## src/rtl/vga_sync_gen.sv

```systemverilog
// Parametrised VGA raster timing generator with integer pixel-clock divider.
// Define VGA_FRAME_COUNT_EN to build the completed-frame counter; otherwise frame_count is 0.
module vga_sync_gen #(
  parameter int H_ACTIVE   = 640,
  parameter int H_FP       = 16,
  parameter int H_SYNC     = 96,
  parameter int H_BP       = 48,
  parameter int V_ACTIVE   = 480,
  parameter int V_FP       = 10,
  parameter int V_SYNC     = 2,
  parameter int V_BP       = 33,
  parameter int H_SYNC_POL = 0,
  parameter int V_SYNC_POL = 0,
  parameter int CLK_DIV    = 1,
  parameter int FRAME_W    = 8,
  localparam int H_TOTAL   = H_ACTIVE + H_FP + H_SYNC + H_BP,
  localparam int V_TOTAL   = V_ACTIVE + V_FP + V_SYNC + V_BP,
  localparam int HW        = $clog2(H_TOTAL),
  localparam int VW        = $clog2(V_TOTAL)
) (
  input  logic               clk,
  input  logic               rst_n,
  output logic [HW-1:0]      hpos,
  output logic [VW-1:0]      vpos,
  output logic               hsync,
  output logic               vsync,
  output logic               display_on,
  output logic               pix_tick,
  output logic               line_start,
  output logic               frame_start,
  output logic [FRAME_W-1:0] frame_count
);

  localparam int DW = (CLK_DIV > 1) ? $clog2(CLK_DIV) : 1;
  localparam logic [DW-1:0] DIV_LAST = DW'(CLK_DIV - 1);
  localparam logic [HW-1:0] H_LAST   = HW'(H_TOTAL - 1);
  localparam logic [VW-1:0] V_LAST   = VW'(V_TOTAL - 1);
  localparam logic HS_ON = (H_SYNC_POL != 0);
  localparam logic VS_ON = (V_SYNC_POL != 0);
  localparam int HS_START = H_ACTIVE + H_FP;
  localparam int HS_END   = HS_START + H_SYNC - 1;
  localparam int VS_START = V_ACTIVE + V_FP;
  localparam int VS_END   = VS_START + V_SYNC - 1;

  logic [DW-1:0] div_q, div_d;
  logic [HW-1:0] hpos_q, hpos_d;
  logic [VW-1:0] vpos_q, vpos_d;
  logic          hsync_q, hsync_d;
  logic          vsync_q, vsync_d;
  logic          display_on_q, display_on_d;
  logic          line_start_q, line_start_d;
  logic          frame_start_q, frame_start_d;

  assign pix_tick = (div_q == DIV_LAST);

  // Flag outputs are decoded from the next position so they line up with hpos/vpos.
  always_comb begin
    div_d  = pix_tick ? '0 : div_q + 1'b1;
    hpos_d = hpos_q;
    vpos_d = vpos_q;
    if (pix_tick) begin
      if (hpos_q == H_LAST) begin
        hpos_d = '0;
        vpos_d = (vpos_q == V_LAST) ? '0 : vpos_q + 1'b1;
      end else begin
        hpos_d = hpos_q + 1'b1;
      end
    end
    hsync_d = ((int'(hpos_d) >= HS_START) && (int'(hpos_d) <= HS_END)) ? HS_ON : ~HS_ON;
    vsync_d = ((int'(vpos_d) >= VS_START) && (int'(vpos_d) <= VS_END)) ? VS_ON : ~VS_ON;
    display_on_d  = (int'(hpos_d) < H_ACTIVE) && (int'(vpos_d) < V_ACTIVE);
    // Gating with pix_tick keeps the strobes one clock wide when CLK_DIV > 1.
    line_start_d  = pix_tick && (hpos_d == '0);
    frame_start_d = line_start_d && (vpos_d == '0);
  end

  always_ff @(posedge clk or negedge rst_n) begin
    if (!rst_n) begin
      div_q         <= '0;
      hpos_q        <= H_LAST;
      vpos_q        <= V_LAST;
      hsync_q       <= ~HS_ON;
      vsync_q       <= ~VS_ON;
      display_on_q  <= 1'b0;
      line_start_q  <= 1'b0;
      frame_start_q <= 1'b0;
    end else begin
      div_q         <= div_d;
      hpos_q        <= hpos_d;
      vpos_q        <= vpos_d;
      hsync_q       <= hsync_d;
      vsync_q       <= vsync_d;
      display_on_q  <= display_on_d;
      line_start_q  <= line_start_d;
      frame_start_q <= frame_start_d;
    end
  end

  assign hpos        = hpos_q;
  assign vpos        = vpos_q;
  assign hsync       = hsync_q;
  assign vsync       = vsync_q;
  assign display_on  = display_on_q;
  assign line_start  = line_start_q;
  assign frame_start = frame_start_q;

`ifdef VGA_FRAME_COUNT_EN
  logic [FRAME_W-1:0] frame_count_q, frame_count_d;
  logic               armed_q, armed_d;

  // The first frame_start after reset opens frame 0 and is not a completed frame.
  always_comb begin
    armed_d       = armed_q | frame_start_d;
    frame_count_d = (frame_start_d && armed_q) ? frame_count_q + 1'b1 : frame_count_q;
  end

  always_ff @(posedge clk or negedge rst_n) begin
    if (!rst_n) begin
      frame_count_q <= '0;
      armed_q       <= 1'b0;
    end else begin
      frame_count_q <= frame_count_d;
      armed_q       <= armed_d;
    end
  end

  assign frame_count = frame_count_q;
`else
  assign frame_count = '0;
`endif

endmodule

```

## config.mk

```make
export PLATFORM = ihp-sg13g2
export DESIGN_NAME = vga_sync_gen
export DESIGN_NICKNAME = d
export VERILOG_FILES = /design/src/rtl/vga_sync_gen.sv
export SDC_FILE = /design/constraint.sdc
export NUM_CORES = 1
export LEC_CHECK = 0
export BUFFER_PORTS_ARGS = -buffer_cell sg13g2_buf_1
export CORE_MARGIN = 20
export CORE_UTILIZATION = 30
export DETAILED_ROUTE_END_ITERATION = 8
export PLACE_DENSITY_LB_ADDON = 0.1
export REMOVE_ABC_BUFFERS = 1
export SLEW_MARGIN = 40
export SYNTH_ARGS = -nofsm -noshare
export SYNTH_HDL_FRONTEND = slang
export SYNTH_SLANG_ARGS = --single-unit
```

## constraint.sdc

```tcl
create_clock -name clk -period 1.45 [get_ports clk]
set_input_delay 0.435 -clock clk [delete_from_list [all_inputs] [get_ports clk]]
set_output_delay 0.435 -clock clk [all_outputs]
set_load 0.01 [all_outputs]
```

# [Word level (Yosys, flattened, before mapping)]
# Index checks and enable logic that the tools add are counted.
[totals] wordCells=35 ram_bits=0 register_bits=26 output_inout_bits=34 mem_count=0 romBits=0 latchBits=0
[op_classes] eq_ne=2 addsub=3 bitwise=1 div=0 order_cmp=6 mul=0 shift=0 muxes=8 reduce_logical=7
[ops] cell="10-bit 2-to-1 mux" count=5
[ops] cell="10-bit by 1-bit adder with 10-bit output (second input constant)" count=2
[ops] cell="10-bit == test (second input constant)" count=2
[ops] cell="10-bit logical NOT" count=2
[ops] cell="10-bit greater-or-equal comparator (second input constant)" count=1
[ops] cell="10-bit by 9-bit greater-or-equal comparator with 1-bit output (second input constant)" count=1
[ops] cell="10-bit <= comparator (second input constant)" count=1
[ops] cell="10-bit by 9-bit <= comparator with 1-bit output (second input constant)" count=1
[ops] cell="10-bit less-than comparator (second input constant)" count=1
[ops] cell="10-bit by 9-bit less-than comparator with 1-bit output (second input constant)" count=1
[ops] cell="1-bit logical AND" count=5
[ops] cell="1-bit 2-to-1 mux" count=3
[ops] cell="1-bit adder (second input constant)" count=1
[ops] cell="1-bit inverter" count=1

# [Logic depth before layout (Yosys ltp)]
# Gate-level depths: netlist of run 1.
[logic_depth] word_depth=7 mapped_depth=8

# [Least setup slack after synthesis of run 1]
# No wires, ideal clock.
[synth_path] path_kind="register to register" from="register hpos_q[7], in the netlist hpos[7]" to="register frame_start_q, in the netlist frame_start" t_required_ns=1.315 setup_time_ns=0.135 path_slack_ns=0.242 t_arrival_ns=1.073 path_buffers=2 synth_period_minus_slack_ns=1.208 stages_incl_launch_ff=9 cell_sequence="dfrbpq_1 -> buf_8 -> nor4_2 -> and3_1 -> buf_8 -> and3_2 -> mux2_1 -> nand2b_2 -> nor4_2"
[synth_between] elab_chain_len=6 elab_cells_between_ends=10 classes_between="1 x add/sub; 1 x eq/ne; 4 x mux; 4 x reduce/logical"
[synth_rtl] element="from (decl)" line_no="46" rtl="logic [HW-1:0] hpos_q, hpos_d;"
[synth_rtl] element="from (signal assigned)" line_no="89" rtl="hpos_q <= hpos_d;"
[synth_rtl] element="10-bit by 1-bit adder with 10-bit output or 10-bit == test (tied branches)" line_no="66, 62"
[synth_rtl] element="10-bit 2-to-1 mux" line_no="62" rtl="if (hpos_q == H_LAST) begin"
[synth_rtl] element="10-bit 2-to-1 mux" line_no="61" rtl="if (pix_tick) begin"
[synth_rtl] element="10-bit logical NOT" line_no="73" rtl="line_start_d = pix_tick && (hpos_d == '0);"
[synth_rtl] element="1-bit logical AND" line_no="73"
[synth_rtl] element="1-bit logical AND (*)" line_no="74" rtl="frame_start_d = line_start_d && (vpos_d == '0);"
[synth_rtl] element="via frame_start_d" line_no="52" rtl="logic frame_start_q, frame_start_d;"
[synth_rtl] element="to (signal assigned)" line_no="95" rtl="frame_start_q <= frame_start_d;"
[synth_rtl] element="to (decl)" line_no="52"
# The timed path passes the listed nets; every way through them passes the cells marked *.

# [Final worst setup path of run 1]
[layout_path] from="register hpos_q[0], in the netlist hpos[0]" to="register display_on_q, in the netlist display_on"
[layout_between] elab_chain_len=5 elab_cells_between_ends=9 classes_between="1 x add/sub; 2 x order compare; 1 x eq/ne; 4 x mux; 1 x reduce/logical"
[layout_rtl] element="10-bit by 1-bit adder with 10-bit output or 10-bit == test (tied branches)" line_no="66, 62"
[layout_rtl] element="10-bit 2-to-1 mux" line_no="62"
[layout_rtl] element="10-bit 2-to-1 mux" line_no="61"
[layout_rtl] element="10-bit less-than comparator or 10-bit by 9-bit less-than comparator with 1-bit output (tied branches)" line_no="71" rtl="display_on_d = (int'(hpos_d) < H_ACTIVE) && (int'(vpos_d) < V_ACTIVE);"
[layout_rtl] element="1-bit logical AND (*)" line_no="71"
[layout_rtl] element="via display_on_d" line_no="50" rtl="logic display_on_q, display_on_d;"
[layout_rtl] element="to (signal assigned)" line_no="93" rtl="display_on_q <= display_on_d;"
[layout_rtl] element="to (decl)" line_no="50"
# Marks and branches as above.

==> metrics.txt, run 1 <==
Core ar. 8010 um2; Synth area leaders dfrbpq_1, nand2_1, xnor2_1; VDD IR-drop max 3.53 mV; starting density of the core 0.321; crit path max-delay cell type or4_1; Slew Viols, Final 0; largest net degree at the start of global routing 9; WS Path Type reg -> reg; post-synth top area cell dfrbpq_1; worst r2r dst display_on; CP Buf/Inv Count 1; pins over their fanout limit 0; CTS Hold Bufs 0; Hold Path Cell Cnt 1; dpl cell area 2800 um2; TritonCTS Buffers 5; H-Tree Depth 2; total global-route track usage 0.0414; standby leakage power 0.330 uW; die height 133 um; area grow syn2layout 12.3%; Ports 36; fmax 743 MHz; CP Launch Type register; hpwl dp 4.07 mm; gr ovfl total 0; mean number of vias per cell 5.77; wire length on Metal4 74 um; drt first pass iters 4; layout cell share with drive strength beyond 1 0.0788; Pint 1020 uW; worst hold path type reg -> reg; power density over the cells 415 nW/um2; hold path startpoint vpos[8]; CTS Root Cell buf_4; Crit Path Max Fanout 5; Metal2 WL 2.52 mm; Antenna Nets Post-Route 0; Post-CTS Setup Bufs 0; DR vias 1172; Fill cells 527; vias in the first global route 1256; WL Metal3 2.43 mm; Final Hold Viols 0; Final Cycle Share 0.928; WP data required 1.51 ns; Clock Latency Late Sink 0.20 ns; most common flop cell mapped by yosys dfrbpq_1; Seq cells post-synth 25; critical-path cell list buf_1, or4_1, nor3_2, nand2_1, mux2_1, nand2_1, a221oi_1; fin nets 204; area of the die 17600 um2; clock share of power 0.246; GRT Metal3 Usage 0.0702; net switching share of the total power 0.147; combinational share of power 0.015; # resized after CTS 0; most frequent cells after synthesis dfrbpq_1, inv_1, nand2_1; first-pass GRT wire length 8.00 mm; Design Area, Final 2880 um2; cell family with the largest share of critical-path delay simple AND/OR/NAND/NOR gates; Die X 133 um; Flop pwr share 0.739; Port Buffers 26; # diodes 0; clock skew 0.00788 ns; status completed; clock slew at reported path FFs 0.05 ns; row cnt 23; r2r startpoint hpos[0]; unrepaired setup endpoints after global routing no; YS warnings 1; most frequent cell after synthesis dfrbpq_1; Slew headroom 0.907; DRT Wirelength 5.04 mm; max incr delay on CP 0.28 ns; R2R setup slack 0.10 ns; GR Util Metal4 0; Initial DRC Count 62; Top Usage Layer GRT Metal2; Well Taps 0; Final min period 1.35 ns; sequential area share after synthesis 0.477; drt wl/cell 24.8 um; Worst Setup End Kind register; syn avg cell area 16.5 um2; DRC viols 0; worst-margin pin slew 0.232 ns; gp weighted congestion 0.554; final setup TNS 0 ns; CTS tree built; WP data arrival 1.41 ns; max_cap viols 0; share of the synthesized area in the top cell type 0.477; worst reg-to-reg path cell count 7; Max Root-Sink Buffers 2; Sink Count 25; CP startpoint hpos[0]; Post-Syn Area 2570 um2; antenna violations before repair 0; final setup fails 0; WHS Endpoint vpos[8]; Syn Inst Count 156; Netlist cell types 34; Metal2 Track Usage GR 0.0988; WP depth 7; Net Switching 176 uW; critical path's most frequent cell nand2_1
-- cell usage in the layout, fill, tap and decap left out, types with 3 or more instances in the layout --
master    synthesis  layout
buf_1             9      45
dfrbpq_1         25      25
inv_1            16      19
nand2_1          16      16
nor2_1            9       9
nand3_1           9       9
o21ai_1           8       8
xnor2_1           8       8
tielo             1       8
nand2b_1          7       7
nor4_2            5       5
nor4_1            5       5
a21o_1            5       5
buf_4             1       5
a21oi_1           4       4
mux2_1            3       3
a221oi_1          3       3
nor3_1            3       3
-- how the worst max path moves through the flow --
stage,endpoint,slack (ns)
after floorplan,frame_start,0.19
after global placement,frame_start,0.10
after detailed placement,display_on,0.10
after CTS,display_on,0.09
after global routing,display_on,0.006
final,display_on,0.10
-- power groups by stage --
| stage | clock, uW | sequential [uW] | combinational, uW |
|---|---|---|---|
| after detailed placement | 0 | 897 | 16.9 |
| after CTS | 302 | 885 | 16.9 |
| final | 294 | 885 | 18.2 |
| after global placement | 0 | 897 | 16.6 |
| after global routing | 332 | 883 | 20.8 |
| after floorplan | 0 | 898 | 4.48 |
-- through the flow --
stage          worst slack [ns]   util  total power [uW]  std cells  hold slack (ns)
3_3_place_gp              0.104  0.349               914        195            0.290
2_1_floorplan             0.189      -               902        150            0.298
4_1_cts                  0.0859  0.360              1200        203            0.317
6_report                  0.104  0.360              1200        203            0.313
3_5_place_dp              0.104  0.349               914        195            0.302
5_1_grt                 0.00562  0.360              1240        203            0.339
-- worst reg2reg max path: cells and delay by family (launching register included) --
kind / cells / stage delay (ns)
compound gates: 1 / 0.11
simple gates: 4 / 0.63
flops: 1 / 0.19
buf+inv: 1 / 0.11
mux: 1 / 0.17
-- registers in the layout, summed over array words and instances, names as in the netlist --
register,cells
hpos,10
vpos,10
display_on,1
frame_start,1
hsync,1
line_start,1
vsync,1
-- logic make-up after synthesis --
logic type	share of synthesized area
xor+xnor	0.0508
other cells	0.00565
compound gates	0.0840
buf+inv	0.0925
flops	0.477
mux	0.0212
simple gates	0.269
-- area by class of cell --
class,instances,area [um2],share of cell area
Sequential cell,25,1220,0.425
Clock buffer,5,72.6,0.0252
Clock inverter,3,16.3,0.00566
Tie cell,9,65.3,0.0226
Multi-Input combinational cell,100,1090,0.379
Timing Repair Buffer,45,327,0.113
Inverter,16,87.1,0.0302
-- metal layers --
layer,up-vias,share of wire
Metal4,2,0.015
Metal1,623,-
Metal5,-,0.0026
Metal2,535,0.50
Metal3,12,0.48
No activity file was read; power rests on OpenSTA's default activity.
==> inputs of run 2 (changes only) <==
--- a/config.mk
+++ b/config.mk
@@ -8,6 +8,7 @@
 export BUFFER_PORTS_ARGS = -buffer_cell sg13g2_buf_1
 export CORE_MARGIN = 20
 export CORE_UTILIZATION = 30
+export CTS_BUF_LIST = sg13g2_buf_16
 export DETAILED_ROUTE_END_ITERATION = 8
 export PLACE_DENSITY_LB_ADDON = 0.1
 export REMOVE_ABC_BUFFERS = 1
==> run 2 against run 1 <==
Clock skew shrank 0.0051 ns. Largest cell class unchanged. Critical endpoint unchanged. Global-route usage grew 0.069 points. Combinational power is essentially flat. Non-clock buffer count is the same. Critical path type unchanged. Die area is the same. Sequential power grew 0.7%.
==> metrics.txt, run 2 (synthesized netlist as in run 1, its figures left out) <==
DRT Wirelength 5.01 mm; largest net degree at the start of global routing 9; final setup fails 0; antenna violations before repair 0; CTS tree built; hold path startpoint vpos[8]; Clock Latency Late Sink 0.14 ns; total global-route track usage 0.0421; hpwl dp 4.07 mm; commonest non-fill, non-tap cell in the layout buf_1; most frequent cells in the layout buf_1, dfrbpq_1, inv_1; first-pass GRT wire length 8.04 mm; die height 133 um; WP data required 1.45 ns; unrepaired setup endpoints after global routing no; area grow syn2layout 18.3%; standby leakage power 0.325 uW; TritonCTS Buffers 5; WP data arrival 1.34 ns; Sink Count 25; CTS Hold Bufs 0; fmax 746 MHz; R2R setup slack 0.11 ns; gp weighted congestion 0.554; Final Hold Viols 0; Worst Setup End Kind register; critical-path cell list buf_1, or4_1, nor3_2, nand2_1, mux2_1, nand2_1, a221oi_1; crit path max-delay cell type or4_1; status completed; max incr delay on CP 0.28 ns; worst-margin pin slew 0.232 ns; cell family with the largest share of critical-path delay simple AND/OR/NAND/NOR gates; CP Launch Type register; gr ovfl total 0; DRC viols 0; Metal2 WL 2.52 mm; DR vias 1175; r2r startpoint hpos[0]; max_cap viols 0; area of the die 17600 um2; CTS Root Cell buf_16; critical path's most frequent cell nand2_1; clock skew 0.00277 ns; WL Metal3 2.45 mm; # resized after CTS 0; CP Buf/Inv Count 1; clock slew at reported path FFs 0.02 ns; drt first pass iters 4; Hold Path Cell Cnt 1; drt wl/cell 24.7 um; Slew headroom 0.907; Final min period 1.34 ns; # diodes 0; layout cell share with drive strength beyond 1 0.0788; Core ar. 8010 um2; worst r2r dst display_on; VDD IR-drop max 2.78 mV; Well Taps 0; power density over the cells 538 nW/um2; Ports 36; WHS Endpoint vpos[8]; final setup TNS 0 ns; vias in the first global route 1262; Final Cycle Share 0.925; fin nets 204; WS Path Type reg -> reg; Port Buffers 26; Hold Slack 0.305 ns; Antenna Nets Post-Route 0; Fill cells 518; Max Root-Sink Buffers 2; worst reg-to-reg path cell count 7; starting density of the core 0.321; H-Tree Depth 2; worst hold path type reg -> reg; Die X 133 um; pins over their fanout limit 0; Post-CTS Setup Bufs 0; wire length on Metal4 38 um; Slew Viols, Final 0; row cnt 23; mean number of vias per cell 5.79; Crit Path Max Fanout 5; Initial DRC Count 53
run 2: changes by cell type in the layout (fill, tap and decap cells not counted):
cell / before / now
buf_4: 5 / 0
buf_16: 0 / 5
run 2: area by class of cell:
class	count	area [um2]	area share
clock buffer	5	227	0.0746
clock inverter	3	16.3	0.00537
inverter	16	87.1	0.0287
multi-input combinational	100	1090	0.359
sequential	25	1220	0.403
tie	9	65.3	0.0215
timing repair buffer	45	327	0.107
run 2: per-stage QoR:
step,setup slack (ns),util,cells,power (uW),area [um2]
detailed placement,0.104,0.349,195,914,2800
CTS,0.0956,0.379,203,1640,3040
floorplan,0.189,-,150,902,2470
global route,0.00212,0.379,203,1680,3040
finish,0.109,0.379,203,1630,3040
global placement,0.104,0.349,195,914,2800
run 2: worst max path at each step:
stage                     startpoint     endpoint  slack, ns  cells past startpoint
after floorplan              hpos[7]  frame_start       0.19                      5
after global placement       vpos[1]  frame_start       0.10                      6
after detailed placement     hpos[0]   display_on       0.10                      7
after CTS                    hpos[0]   display_on        0.1                      7
after global routing         vpos[4]  frame_start      0.002                      6
final                        hpos[0]   display_on       0.11                      7
run 2: power breakdown:
part	switching (uW)	internal, uW	total [uW]
registers	0	891	891
logic	15.7	2.39	18.1
clock network	216	508	725
total	232	1400	1630
run 2: worst register-to-register path, delay by kind of cell, from the launching register on:
kind / cells / stage delay [ns]
buffers and inverters: 1 / 0.11
multiplexers: 1 / 0.17
flip-flops: 1 / 0.18
AND/OR/NAND/NOR: 4 / 0.63
AO/OA/AOI/OAI: 1 / 0.12
run 2: routing by layer:
metal,part of all wire,GRT usage
Metal2,0.50,0.102
Metal3,0.49,0.0700
Metal4,0.0076,0
Metal5,0,0
